--- config.mk ---
export PLATFORM = ihp-sg13g2
export DESIGN_NAME = ninja_judge_n
export DESIGN_NICKNAME = d
export VERILOG_FILES = /design/src/rtl/ninja_pkg.sv /design/src/rtl/sat_counter.sv /design/src/rtl/ninja_judge_n.sv
export SDC_FILE = /design/constraint.sdc
export NUM_CORES = 1
export LEC_CHECK = 0
export BUFFER_PORTS_ARGS = -buffer_cell sg13g2_buf_2
export CORE_MARGIN = 22
export CORE_UTILIZATION = 50
export CTS_CLUSTER_SIZE = 4
export DETAILED_ROUTE_END_ITERATION = 6
export PLACE_DENSITY = 0.69
export SYNTH_ARGS = -nofsm -noshare
export SYNTH_HDL_FRONTEND = slang
export SYNTH_SLANG_ARGS = --single-unit
export TNS_END_PERCENT = 5
--- constraint.sdc ---
create_clock -name clk -period 1.6 [get_ports clk]
set_input_delay 0.32 -clock clk [delete_from_list [all_inputs] [get_ports clk]]
set_output_delay 0.32 -clock clk [all_outputs]
set_load 0.05 [all_outputs]
--- src/rtl/ninja_pkg.sv ---
// Shared types and helpers for the reaction judge.
// Pure declarations; no timing of its own.
// No flow control; consumed by ninja_judge_n and its counters.
package ninja_pkg;

    // Reference button count used for the default operation-code width.
    localparam int DEF_NUM_BTN = 4;
    localparam int ACT_W       = $clog2(DEF_NUM_BTN);

    typedef enum logic [1:0] {
        ST_IDLE  = 2'd0,
        ST_ARMED = 2'd1,
        ST_DONE  = 2'd2
    } judge_state_e;

    // Button 0 carries the highest operation code, the last button carries code 0.
    function automatic int btn_to_code(input int num_btn, input int idx);
        return num_btn - 1 - idx;
    endfunction

endpackage

--- src/rtl/sat_counter.sv ---
// Up-counter that sticks at all-ones instead of wrapping.
// Updates on the clock edge after inc/clr; q is registered.
// No backpressure; clr wins over a same-cycle inc.
module sat_counter #(
    parameter int W = 8
) (
    input  logic         clk,
    input  logic         rst_n,
    input  logic         inc,
    input  logic         clr,
    output logic [W-1:0] q
);

    // Clear has priority; increment stops once the counter is full.
    always_ff @(posedge clk or negedge rst_n) begin
        if (!rst_n) begin
            q <= '0;
        end else if (clr) begin
            q <= '0;
        end else if (inc && (q != {W{1'b1}})) begin
            q <= q + W'(1);
        end
    end

endmodule

--- src/rtl/ninja_judge_n.sv ---
// Reaction judge: arms a window per round, scores the first new press or a timeout.
// Result pulse one cycle after the deciding press/tick; counters update on the same edge.
// No backpressure: result_valid is a single-cycle strobe. Optional streak outputs via NINJA_JUDGE_STREAK_EN.
module ninja_judge_n
    import ninja_pkg::*;
#(
    parameter int NUM_BTN      = 4,
    parameter int CNT_W        = 8,
    parameter int WINDOW_TICKS = 30,
    parameter int TMR_W        = 8
) (
    input  logic                       clk,
    input  logic                       rst_n,
    input  logic                       tick,
    input  logic                       active,
    input  logic                       round_start,
    input  logic [$clog2(NUM_BTN)-1:0] action,
    input  logic [NUM_BTN-1:0]         btn,
    input  logic                       clr_cnt,
    output logic                       busy,
    output logic                       result_valid,
    output logic                       result_correct,
    output logic                       result_timeout,
    output logic [$clog2(NUM_BTN)-1:0] operation,
    output logic [CNT_W-1:0]           wrong_cnt,
    output logic [CNT_W-1:0]           right_cnt
`ifdef NINJA_JUDGE_STREAK_EN
    ,
    output logic [CNT_W-1:0]           streak,
    output logic [CNT_W-1:0]           best_streak
`endif
);

    localparam int               OP_W     = $clog2(NUM_BTN);
    localparam logic [TMR_W-1:0] TMR_LAST = TMR_W'(WINDOW_TICKS - 1);

    judge_state_e       state;
    judge_state_e       state_nxt;
    logic [NUM_BTN-1:0] btn_q;
    logic [NUM_BTN-1:0] btn_edge;
    logic               edge_any;
    logic [OP_W-1:0]    edge_code;
    logic [OP_W-1:0]    act_q;
    logic [TMR_W-1:0]   tmr;
    logic               arm;
    logic               hit_press;
    logic               hit_tmo;
    logic               tmr_inc;
    logic               res_right;
    logic               res_wrong;

    // Remember last cycle's button levels so only rising edges count as presses.
    always_ff @(posedge clk or negedge rst_n) begin
        if (!rst_n) begin
            btn_q <= '0;
        end else begin
            btn_q <= btn;
        end
    end

    assign btn_edge = btn & ~btn_q;

    // Lowest-index rising button wins: scan downwards so the last hit is the lowest index.
    always_comb begin
        edge_any  = 1'b0;
        edge_code = '0;
        for (int i = NUM_BTN - 1; i >= 0; i--) begin
            if (btn_edge[i]) begin
                edge_any  = 1'b1;
                edge_code = OP_W'(btn_to_code(NUM_BTN, i));
            end
        end
    end

    // State register.
    always_ff @(posedge clk or negedge rst_n) begin
        if (!rst_n) begin
            state <= ST_IDLE;
        end else begin
            state <= state_nxt;
        end
    end

    // Next state and datapath strobes; priority is active, then round_start, then press, then tick.
    always_comb begin
        state_nxt = state;
        arm       = 1'b0;
        hit_press = 1'b0;
        hit_tmo   = 1'b0;
        tmr_inc   = 1'b0;
        if (!active) begin
            state_nxt = ST_IDLE;
        end else if (round_start) begin
            state_nxt = ST_ARMED;
            arm       = 1'b1;
        end else if (state == ST_ARMED) begin
            if (edge_any) begin
                hit_press = 1'b1;
                state_nxt = ST_DONE;
            end else if (tick) begin
                if (tmr == TMR_LAST) begin
                    hit_tmo   = 1'b1;
                    state_nxt = ST_DONE;
                end else begin
                    tmr_inc = 1'b1;
                end
            end
        end
    end

    assign res_right = hit_press & (edge_code == act_q);
    assign res_wrong = hit_tmo | (hit_press & (edge_code != act_q));
    assign busy      = (state == ST_ARMED);

    // Round bookkeeping and result registers; flags hold from resolution until the next arm.
    always_ff @(posedge clk or negedge rst_n) begin
        if (!rst_n) begin
            act_q          <= '0;
            tmr            <= '0;
            result_valid   <= 1'b0;
            result_correct <= 1'b0;
            result_timeout <= 1'b0;
            operation      <= '0;
        end else begin
            result_valid <= hit_press | hit_tmo;
            if (arm) begin
                act_q          <= action;
                tmr            <= '0;
                result_correct <= 1'b0;
                result_timeout <= 1'b0;
            end else if (tmr_inc) begin
                tmr <= tmr + TMR_W'(1);
            end
            if (hit_press) begin
                operation      <= edge_code;
                result_correct <= res_right;
                result_timeout <= 1'b0;
            end
            if (hit_tmo) begin
                result_correct <= 1'b0;
                result_timeout <= 1'b1;
            end
        end
    end

    sat_counter #(.W(CNT_W)) u_wrong_cnt (
        .clk   (clk),
        .rst_n (rst_n),
        .inc   (res_wrong),
        .clr   (clr_cnt),
        .q     (wrong_cnt)
    );

    sat_counter #(.W(CNT_W)) u_right_cnt (
        .clk   (clk),
        .rst_n (rst_n),
        .inc   (res_right),
        .clr   (clr_cnt),
        .q     (right_cnt)
    );

`ifdef NINJA_JUDGE_STREAK_EN
    logic [CNT_W-1:0] streak_up;

    // A wrong or timed-out round breaks the streak.
    sat_counter #(.W(CNT_W)) u_streak (
        .clk   (clk),
        .rst_n (rst_n),
        .inc   (res_right),
        .clr   (clr_cnt | res_wrong),
        .q     (streak)
    );

    assign streak_up = (streak == {CNT_W{1'b1}}) ? streak : streak + CNT_W'(1);

    // Best streak follows the value streak takes on this same edge.
    always_ff @(posedge clk or negedge rst_n) begin
        if (!rst_n) begin
            best_streak <= '0;
        end else if (clr_cnt) begin
            best_streak <= '0;
        end else if (res_right && (streak_up > best_streak)) begin
            best_streak <= streak_up;
        end
    end
`endif

endmodule

## Yosys cells after proc, flatten, opt, wreduce, memory -nomap -nowiden

Index checks and enable logic that the tools add are counted.

| storage, ports and cells | value |
|---|---|
| flip-flop bits (word level) | 37 |
| output and inout bits | 22 |

| cells by class | value |
|---|---|
| add/sub/neg operators | 3 |
| equal/unequal tests | 9 |
| mux-type cells | 42 |
| bitwise logic cells | 6 |
| reduce and logical (&&, ||, !) cells | 7 |

Operators with widths:

| cell | number |
|---|---|
| $mux 8 | 6 |
| $mux 1 | 28 |
| $add 8x1->8 const B | 3 |
| $mux 2 | 8 |
| $ne 8x8->1 const B | 2 |
| $eq 8x5->1 const B | 1 |
| $reduce_bool 2->1 | 3 |
| $and 4x4->4 | 1 |
| $ne 4x1->1 const B | 1 |
| $ne 4x2->1 const B | 1 |
| $not 4->4 | 1 |
| $ne 3x1->1 const B | 1 |
| $reduce_and 3->1 | 1 |
| $reduce_bool 3->1 | 1 |
| $and 1x1->1 | 2 |
| $eq 2x1->1 const B | 1 |
| $eq 2x2->1 | 1 |
| $logic_and 1x1->1 | 2 |
| $ne 2x2->1 | 1 |
| $or 1x1->1 | 2 |

## Depth between registers and ports, before layout

Gate-level depths: netlist (run 1).

| logic depth | value |
|---|---|
| depth in word-level cells | 15 |
| depth in mapped cells | 7 |

## By module

A second synthesis (run 1) with hierarchy kept.

| unflattened totals | value |
|---|---|
| cells, all modules | 187 |
| area, all modules | 3275.0 sq um |

By module, submodules not included:

| module | times used | cells an instance | area each (sq um) | seq. area each (sq um) |
|---|---|---|---|---|
| ninja_judge_n | 1 | 101 | 1834.4 | 1028.8 |
| sat_counter | 2 | 43 | 720.3 | 391.9 |

## Worst setup path after synthesis (run 1)

No wires, ideal clock.

| path | value |
|---|---|
| kind | reg2reg |
| from | reg u_wrong_cnt.q[1] |
| to | reg u_wrong_cnt.q[3] |
| setup time | 0.122 ns |
| arrival time | 1.138 ns |
| slack | 0.340 ns |
| cell stages (with the launch flop) | 6 |
| period minus slack after synthesis | 1.260 ns |
| cell sequence | dfrbpq_1 -> nand4_1 -> nor3_1 -> nor3_1 -> o21ai_1 -> mux2_1 |

| on the way | value |
|---|---|
| cells in the longest elaborated chain, start to end | 3 |
| elaborated cells on any way between the ends | 6 |
| those cells by class | 1 x add/sub; 1 x eq/ne; 2 x mux; 2 x reduce/logical |

RTL lines:

| what | RTL line | text |
|---|---|---|
| start: declaration | sat_counter.sv:11 | `output logic [W-1:0] q` |
| start signal: assignment | sat_counter.sv:21 | `q <= q + W'(1);` |
| $add 8x1->8 / $ne 8x8->1 (equally long branches) | sat_counter.sv:21, sat_counter.sv:20 |  |
| $mux 8 / $logic_and 1x1->1 (equally long branches) | sat_counter.sv:20 | `end else if (inc && (q != {W{1'b1}})) begin` |
| $mux 8 / $reduce_bool 2->1 (equally long branches) | - |  |

Parallel ways exist; a longest one is shown, timed or not. The select of a mux whose other input is x is not followed.
A chain may end at the register's enable or synchronous reset.

## Worst setup path after layout (run 1)

| path | value |
|---|---|
| from | reg tmr[4] |
| to | reg u_wrong_cnt.q[4] |

| on the way | value |
|---|---|
| cells in the longest elaborated chain, start to end | 10 |

RTL lines:

| what | RTL line | text |
|---|---|---|
| start: declaration | ninja_judge_n.sv:44 | `logic [TMR_W-1:0] tmr;` |
| start signal: assignment | ninja_judge_n.sv:132 | `tmr <= tmr + TMR_W'(1);` |
| $eq 8x5->1 | ninja_judge_n.sv:101 | `if (tmr == TMR_LAST) begin` |
| $mux 1 | ninja_judge_n.sv:101 |  |
| $mux 1 | ninja_judge_n.sv:100 | `end else if (tick) begin` |
| $mux 1 | ninja_judge_n.sv:97 | `if (edge_any) begin` |
| $mux 1 | ninja_judge_n.sv:96 | `end else if (state == ST_ARMED) begin` |
| $mux 1 | ninja_judge_n.sv:93 | `end else if (round_start) begin` |
| $mux 1 | ninja_judge_n.sv:91 | `if (!active) begin` |
| $or 1x1->1 | ninja_judge_n.sv:112 | `assign res_wrong = hit_tmo \| (hit_press & (edge_code != act_q));` |
| $logic_and 1x1->1 | sat_counter.sv:20 |  |
| $reduce_bool 2->1 (no line) | - |  |

No other way between the ends.

==> results of run 1 <==
[cells in the final DEF, fill, tap and decap left out, types with 11 or more instances in the layout]
cell / instances
buf_1: 16
buf_2: 33
dfrbpq_1: 37
inv_1: 18
mux2_1: 13
nand2_1: 13
nand4_1: 11
nor2_1: 29
nor2b_1: 14
o21ai_1: 16
[registers in the layout, indices dropped and copies added, names as in the netlist]
signal / cells
result_correct: 1
btn_q: 4
state: 2
tmr: 8
act_q: 2
result_valid: 1
operation: 2
u_wrong_cnt.q: 8
u_right_cnt.q: 8
result_timeout: 1
[cells by family after synthesis]
kind of cell | Yosys count
simple gates | 108
xor+xnor | 7
flops | 37
compound gates | 38
buf+inv | 22
mux | 13
[metrics by stage]
step	util (%)	cell area, µm²
floorplan	-	3720
global route	59.1	4220
finish	59.1	4220
detailed placement	57.1	4080
CTS	59.1	4220
global placement	57.1	4080
[final cells by class]
cell class	count	area share, %
clock buffer	9	3.09
clock inverter	3	0.387
inverter	16	2.10
multi-input combinational	166	41.7
sequential	37	42.9
timing repair buffer	49	9.84
[how the worst max path moves through the flow]
| stage | end | slack, ns | depth (start not counted) | startpoint |
|---|---|---|---|---|
| 6_report | u_wrong_cnt.q[4] | 0.26 | 6 | tmr[4] |
| 5_1_grt | u_wrong_cnt.q[4] | 0.16 | 6 | tmr[4] |
| 4_1_cts | u_wrong_cnt.q[4] | 0.25 | 6 | tmr[4] |
| 3_5_place_dp | u_wrong_cnt.q[6] | 0.11 | 7 | btn[2] |
| 3_3_place_gp | u_wrong_cnt.q[6] | 0.11 | 7 | btn[2] |
| 2_1_floorplan | u_wrong_cnt.q[3] | 0.34 | 5 | u_wrong_cnt.q[1] |
[where the power goes]
| part | internal (mW) | total, mW | switching (mW) |
|---|---|---|---|
| clock | 0.212 | 0.429 | 0.217 |
| sequential | 1.29 | 1.31 | 0.0179 |
| combinational | 0.0638 | 0.182 | 0.118 |
[per-layer routing]
layer	vias to the layer above	track usage [%]
Metal2	743	14.5
Metal5	-	0
Metal3	13	8.30
Metal4	0	0
Metal1	921	-
==> results.cfg, run 1 <==
[placement]
hpwl_um = 5020
place_ws_ns = 0.111
placed_cells = 268
gp_congestion = 0.495
port_buffers = 33

[worst_setup_path]
setup.worst_path.class = register to register
crit_path_end_kind = register
r2r-end = u_wrong_cnt.q[4]
arrival_ns = 1.45
critPathRequiredTime_ns = 1.71
crit_fanout = 8
critPathLaunchType = register
r2r_slack_ns = 0.26
r2r_start = tmr[4]
crit_slowest_cell = dfrbpq_1
path_cells = nand4_1, nor3_1, and4_1, buf_1, o21ai_1, mux2_1
cp_num_buf_inv = 1
slowest_delay_ns = 0.23
r2r_cells = 6
crit_family = simple AND/OR/NAND/NOR gates

[pwr]
power_density_nw_per_um2 = 454
p_leak_nw = 196
power_mw = 1.92
vdd_drop_max_mv = 2.93

[logic_synthesis]
synthTopCellsByCount = 37 x dfrbpq_1, 29 x nor2_1, 16 x o21ai_1
yosys-top-cells-area = dfrbpq_1 49%, mux2_1 6.3%, nor2_1 5.7%, o21ai_1 3.9%, nor2b_1 3.4%
synth_most_common_cell = dfrbpq_1
syn_inst = 225
synth_area_leader_cell = dfrbpq_1
ys_seq_area_share_pct = 48.7
synth_seq_cells = 37
synth_simple_gate_area_share_pct = 27.4
netlist_area_um2 = 3720
synth_warnings = 1
synth_comb_area_leader = simple AND/OR/NAND/NOR gates
yosysTopAreaCellShare_pct = 48.7
synth-xor-area-share_pct = 2.73
syn-mean-instance-area_um2 = 16.5
syn_nets = 237
synth_compound_area_share_pct = 10.8
synthDistinctLibCells = 28
dominantRegCellSynth = dfrbpq_1
synth_mux_area_share_pct = 6.34

[clocking]
holdBufCountCts = 0
postCtsSetupRepairBufs = 0
path_clk_slew_ns = 0.04
cts_buffers = 9
clkSinkCount = 37
clock_latency_ns = 0.23
cts_root_buf = buf_4
cts_buffer_depth = 2
cts_resized = 0
htreeDepth = 3
cts_tree = done

[route]
num_vias = 1677
initialDrtViolationCount = 79
highest_layer = Metal4
wl_metal4_um = 82
wirelength_um = 6430
first_pass_iters = 4
metal3WireLength_um = 2740
post_drt_wl_per_cell_um = 23.0
wl_metal2_um = 3600
ant_nets = 0
post-route-drc-count = 0
via_per_inst = 5.99

[sta]
layout_setup_ws_ns = 0.258
tns_ns = 0
finalMaxSlewViolations = 0
fmax_mhz = 745
skew_ns = 0.00701
drv_fanout = 0
relSlewSlack_pct = 87.7
fin_crit_ns = 1.34
finalCritPeriodShare_pct = 83.9
timing_hold_violations_final = 0
finalHoldWorstSlack_ns = 0.193
rsz0062_at_grt = no
tightest_slew_ns = 0.309
setup_viol = 0

[global_routing]
grt.overflow.total = 0
grt_pass1_vias = 1762
grt_pass1_wl_um = 10600
grt_max_degree = 9
grt_antenna_before_repair = 0
grt_util_all_layers_pct = 5.51

[layout]
diodes = 0
synthToLayoutAreaGrowth_pct = 13.5
regArea_um2 = 1810
final_cells = 280
drive_gt1_share_pct = 18.6
fill_cells = 411
multi_input_area_um2 = 1760
nets = 291

[flow_run]
maxCapViolCount = 0

[floorplanning]
die_width_um = 130
core_um2 = 7150
die-area_um2 = 17000
dieHeight_um = 130
start_util_pct = 52.1
io_pins = 34
tapCellCount = 0
rows = 22

[min_path]
holdPathStages = 1
worst_hold_path_type = primary input to register
min_to = btn_q[3]
hp-start = btn[3]

[status]
status = finished clean
(Power assumes the default switching activity.)
==> run 2: changes to the inputs <==
--- a/config.mk
+++ b/config.mk
@@ -5,12 +5,13 @@
 export SDC_FILE = /design/constraint.sdc
 export NUM_CORES = 1
 export LEC_CHECK = 0
+export ABC_AREA = 1
 export BUFFER_PORTS_ARGS = -buffer_cell sg13g2_buf_2
 export CORE_MARGIN = 22
 export CORE_UTILIZATION = 50
 export CTS_CLUSTER_SIZE = 4
 export DETAILED_ROUTE_END_ITERATION = 6
-export PLACE_DENSITY = 0.69
+export PLACE_DENSITY = 0.72
 export SYNTH_ARGS = -nofsm -noshare
 export SYNTH_HDL_FRONTEND = slang
 export SYNTH_SLANG_ARGS = --single-unit
==> constraint.sdc (replaced) <==
create_clock -name clk -period 1.1 [get_ports clk]
set_input_delay 0.22 -clock clk [delete_from_list [all_inputs] [get_ports clk]]
set_output_delay 0.22 -clock clk [all_outputs]
set_load 0.05 [all_outputs]
==> results.cfg, run 2 <==
[status]
status = finished, violations left
violations = negative setup slack

[placement]
hpwl_um = 4980
placed_cells = 324
port_buffers = 33
gp_congestion = 0.491

[min_path]
min_to = btn_q[2]
holdPathStages = 1
worst_hold_path_type = primary input to register
hp-start = btn[2]

[logic_synthesis]
synth_area_leader_cell = dfrbpq_1
yosysTopAreaCellShare_pct = 52.1
yosys-top-cells-area = dfrbpq_1 52%, nand2_1 9.8%, nand3_1 6.5%, nor2_1 4.8%, nor3_1 3.9%
syn_inst = 233
synth_warnings = 1
synthTopCellsByCount = 47 x nand2_1, 37 x dfrbpq_1, 25 x nand3_1
dominantRegCellSynth = dfrbpq_1
synth_most_common_cell = nand2_1
synthDistinctLibCells = 25
netlist_area_um2 = 3480
ys_seq_area_share_pct = 52.1
synth_seq_cells = 37
syn_nets = 245
syn-mean-instance-area_um2 = 14.9

[sta]
fmax_mhz = 909
finalHoldWorstSlack_ns = 0.0846
finalCritPeriodShare_pct = 100
relSlewSlack_pct = 91.8
tightest_slew_ns = 0.206
drv_fanout = 0
setup_viol = 1
rsz0062_at_grt = yes
layout_setup_ws_ns = -0.000712
fin_crit_ns = 1.10
timing_hold_violations_final = 0
finalMaxSlewViolations = 0
skew_ns = 0.00740

[floorplanning]
dieHeight_um = 127
die_width_um = 127
die-area_um2 = 16200
io_pins = 34
rows = 21
start_util_pct = 52.8
tapCellCount = 0
core_um2 = 6590

[layout]
final_util_pct = 68.8
drive_gt1_share_pct = 30.2
final_cells = 344
mostFrequentLayoutCells = 62 x buf_1, 40 x nand2_1, 38 x buf_2, 29 x dfrbpq_1, 26 x inv_1
nets = 351
synthToLayoutAreaGrowth_pct = 30.3
top_regs = tmr: 8 flops, u_right_cnt.q: 8 flops, u_wrong_cnt.q: 8 flops
layout_commonest_cell = buf_1
diodes = 0

[clocking]
cts_buffers = 9
cts_buffer_depth = 2
cts_tree = done
cts_root_buf = buf_4
clkSinkCount = 37
holdBufCountCts = 0
htreeDepth = 3
path_clk_slew_ns = 0.04
clock_latency_ns = 0.23

[worst_setup_path]
critPathLaunchType = register
setup.worst_path.class = register to register
crit_slowest_cell = dfrbpq_2
crit_fanout = 7
arrival_ns = 1.21
r2r_cells = 11
r2r_slack_ns = -0.0007
r2r_start = u_right_cnt.q[1]
slowest_delay_ns = 0.19
path_common_cell = nand2_2
crit_path_end_kind = register
r2r-end = u_right_cnt.q[5]
path_cells = nand2_2, inv_2, nand2_2, nor2b_2, nand2_2, nor2b_2, nand2_2, o21ai_1, buf_4, nand3_1, nand2_1
critPathRequiredTime_ns = 1.21

[flow_run]
maxCapViolCount = 0

[route]
first_pass_iters = 4
num_vias = 1755
via_per_inst = 5.10
post-route-drc-count = 0
post_drt_wl_per_cell_um = 19.1
ant_nets = 0
initialDrtViolationCount = 54
wirelength_um = 6590

[global_routing]
grt.overflow.total = 0
grt_pass1_vias = 1751
grt_pass1_wl_um = 10200
grt_util_all_layers_pct = 5.76
grt_antenna_before_repair = 0
grt_max_degree = 9

[pwr]
power_density_nw_per_um2 = 648
vdd_drop_max_mv = 6.43
power_mw = 2.94
p_leak_nw = 151
-- run 2: cell count changes in the layout (fill, tap and decap cells not counted), moves of 8 or more --
| cell | delta |
|---|---|
| mux2_1 | -10 |
| nor2_2 | +8 |
| nor2_1 | -12 |
| nand4_1 | -10 |
| nand3_1 | +21 |
| inv_1 | +8 |
| nor2b_1 | -11 |
| dfrbpq_1 | -8 |
| nand2_2 | +17 |
| buf_1 | +46 |
| dfrbpq_2 | +8 |
| o21ai_1 | -8 |
| nand2_1 | +27 |
-- run 2: repair_timing --
item / in CTS / in global routing
resized for setup: 6 / 19
setup buffers: 4 / 0
setup endpoints to repair: 15 / 24
pin swaps: 13 / 11
-- run 2: worst max-delay path: cells and delay by family (launching register included) --
family / cells / cell delay [ns]
buffers and inverters: 2 / 0.19
flip-flops: 1 / 0.19
AO/OA/AOI/OAI: 1 / 0.14
AND/OR/NAND/NOR: 8 / 0.45
-- run 2: worst max path at each step --
stage	startpoint	to	depth (start not counted)
after floorplan	u_wrong_cnt.q[1]	u_wrong_cnt.q[5]	10
after global placement	btn[1]	u_right_cnt.q[1]	11
after detailed placement	btn[2]	tmr[4]	14
after CTS	u_right_cnt.q[1]	u_right_cnt.q[5]	11
after global routing	u_right_cnt.q[1]	u_right_cnt.q[4]	11
final	u_right_cnt.q[1]	u_right_cnt.q[5]	11
-- run 2: area by class of cell --
class / count / area (µm²)
Clock buffer: 13 / 160
Clock inverter: 3 / 16.3
Multi-Input combinational cell: 163 / 1550
Timing Repair Buffer: 99 / 809
Inverter: 29 / 169
Sequential cell: 37 / 1830
Fill cell: 345 / 2060
-- run 2: metal layers --
layer / GRT usage (%) / vias up / wire length (µm)
Metal1: - / 997 / -
Metal2: 15.5 / 736 / 3790
Metal3: 8.46 / 22 / 2670
Metal4: 0 / 0 / 128
Metal5: 0 / - / 0
-- run 2: cells by family after synthesis --
| kind of cell | count (synthesis) | synth area share (%) |
|---|---|---|
| xor gates and xnor gates | 3 | 1.25 |
| buffers and inverters | 33 | 5.89 |
| and+or+nand+nor | 140 | 34.7 |
| AOI/OAI and AO/OA | 17 | 4.54 |
| muxes | 3 | 1.56 |
| DFF | 37 | 52.1 |
-- run 2: where the power goes --
part | internal, mW | switching (mW)
clock | 0.348 | 0.320
sequential | 1.90 | 0.0240
combinational | 0.122 | 0.218
total | 2.37 | 0.562
-- run 2: stage by stage --
step	setup TNS (ns)	cell area, µm²	worst slack [ns]
4_1_cts	-0.0294	4450	-0.00859
6_report	-0.000712	4530	-0.000712
2_1_floorplan	-1.02	3500	-0.0776
3_5_place_dp	-1.96	4230	-0.125
3_3_place_gp	-1.34	4230	-0.101
5_1_grt	-1.69	4530	-0.101
==> run 3: changes to the inputs <==
--- a/config.mk
+++ b/config.mk
@@ -6,12 +6,14 @@
 export NUM_CORES = 1
 export LEC_CHECK = 0
 export ABC_AREA = 1
+export ABC_CLOCK_PERIOD_IN_PS = 1100
 export BUFFER_PORTS_ARGS = -buffer_cell sg13g2_buf_2
 export CORE_MARGIN = 22
-export CORE_UTILIZATION = 50
+export CORE_UTILIZATION = 35
 export CTS_CLUSTER_SIZE = 4
 export DETAILED_ROUTE_END_ITERATION = 6
-export PLACE_DENSITY = 0.72
+export PLACE_DENSITY = 0.52
+export REMOVE_ABC_BUFFERS = 1
 export SYNTH_ARGS = -nofsm -noshare
 export SYNTH_HDL_FRONTEND = slang
 export SYNTH_SLANG_ARGS = --single-unit
==> results.cfg, run 3 (synthesized netlist as in run 2, its figures left out) <==
[status]
status = finished, violations left
violations = negative setup slack

[clocking]
cts_buffer_depth = 2
clock_latency_ns = 0.22
cts_buffers = 9
cts_root_buf = buf_4
path_clk_slew_ns = 0.04
cts_tree = done
htreeDepth = 3
clkSinkCount = 37

[worst_setup_path]
r2r_cells = 10
crit_family = simple AND/OR/NAND/NOR gates
crit_fanout = 7
arrival_ns = 1.23
r2r_slack_ns = -0.02
crit_slowest_cell = dfrbpq_1
setup.worst_path.class = register to register
critPathRequiredTime_ns = 1.21
path_cells = nand3_1, nor3_2, nand2_2, nor2b_2, nand2_2, nand3_1, buf_4, nand2_2, nand2_1, nand2_1
r2r-end = u_wrong_cnt.q[4]
cp_num_buf_inv = 1
critPathLaunchType = register
path_common_cell = nand2_2
slowest_delay_ns = 0.18
r2r_start = u_wrong_cnt.q[2]
crit_path_end_kind = register
worst-path-stages = 10

[global_routing]
grtUsagemetal4_pct = 0
grt_pass1_wl_um = 10700
grt_max_degree = 9
metal2_usage_pct = 13.1
grt_antenna_before_repair = 0
grt.overflow.total = 0
grt_pass1_vias = 1865
use_metal3_pct = 6.85
grt_util_all_layers_pct = 4.79
grt-busiest-layer = Metal2

[placement]
place_ws_ns = -0.158
port_buffers = 33
placed_cells = 335
gp_congestion = 0.475
hpwl_um = 5150

[route]
post-route-drc-count = 0
post_drt_wl_per_cell_um = 18.6
ant_nets = 0
wirelength_um = 6610
wl_metal2_um = 3850
initialDrtViolationCount = 89
first_pass_iters = 4
wl_metal4_um = 91
via_per_inst = 4.94
metal3WireLength_um = 2670
num_vias = 1755

[pwr]
power_density_nw_per_um2 = 626
p_leak_nw = 338
vdd_drop_max_mv = 6.38

[layout]
layout_commonest_cell = buf_1
final_cells = 355
nets = 366
fill_cells = 624
mostFrequentLayoutCells = 73 x buf_1, 40 x nand2_1, 38 x buf_2, 34 x dfrbpq_1, 27 x inv_1
top_regs = tmr: 8 flops, u_right_cnt.q: 8 flops, u_wrong_cnt.q: 8 flops
drive_gt1_share_pct = 27.0
multi_input_area_um2 = 1540
synthToLayoutAreaGrowth_pct = 32.0
regArea_um2 = 1820
diodes = 0

[floorplanning]
tapCellCount = 0
io_pins = 34
core_um2 = 9770
die_width_um = 144
rows = 26
die-area_um2 = 20700
start_util_pct = 35.6
dieHeight_um = 144

[sta]
layout_setup_ws_ns = -0.0222
fmax_mhz = 891
finalCritPeriodShare_pct = 102
finalHoldWorstSlack_ns = 0.0891
relSlewSlack_pct = 91.4
rsz0062_at_grt = yes
fin_crit_ns = 1.12
skew_ns = 0.00376
timing_hold_violations_final = 0
setup_viol = 7
tightest_slew_ns = 0.215
drv_fanout = 0
finalMaxSlewViolations = 0

[min_path]
hp-start = btn[3]
min_to = btn_q[3]
holdPathStages = 1
worst_hold_path_type = primary input to register

[flow_run]
maxCapViolCount = 0
run 3: how the worst max path moves through the flow:
stage / startpoint / endpoint / slack, ns
6_report: u_wrong_cnt.q[2] / u_wrong_cnt.q[4] / -0.02
5_1_grt: tmr[0] / u_wrong_cnt.q[4] / -0.15
4_1_cts: u_wrong_cnt.q[0] / u_wrong_cnt.q[5] / -0.05
3_5_place_dp: btn[1] / u_right_cnt.q[1] / -0.16
3_3_place_gp: btn[2] / u_wrong_cnt.q[5] / -0.13
2_1_floorplan: u_right_cnt.q[0] / u_right_cnt.q[0] / -0.31
run 3: worst reg2reg max path: cells and delay by family, from the launching register on:
kind	cells	stage delay, ns
AND/OR/NAND/NOR	9	0.72
flip-flops	1	0.18
buffers and inverters	1	0.11
run 3: layer usage:
metal / vias up / part of all wire (%)
Metal5: - / 0
Metal4: 0 / 1.4
Metal3: 19 / 40
Metal2: 714 / 58
Metal1: 1022 / -
run 3: cell type report:
cell class	count	area share [%]
Sequential cell	37	39.6
Timing Repair Buffer	114	20.0
Inverter	29	3.63
Multi-Input combinational cell	163	33.6
Clock inverter	3	0.356
Clock buffer	9	2.84
run 3: stage by stage:
step           cell area [µm²]  utilization (%)  setup TNS (ns)  power, mW
4_1_cts                   4510             46.2          -0.412       2.90
3_3_place_gp              4300             44.0           -2.20       2.27
5_1_grt                   4590             47.0           -2.29       3.00
2_1_floorplan             3440                -           -3.41       2.13
3_5_place_dp              4300             44.0           -2.71       2.28
6_report                  4590             47.0         -0.0881       2.88
run 3: power breakdown:
part	switching (mW)	total [mW]	internal, mW
clock	0.307	0.615	0.308
combinational	0.217	0.341	0.125
sequential	0.0204	1.92	1.90
run 3: timing repair:
action,4_1_cts,5_1_grt
hold buffers,0,0
pin swaps,14,7
endpoints found under the setup margin,14,24
gates resized for setup,3,21
setup buffers,8,0
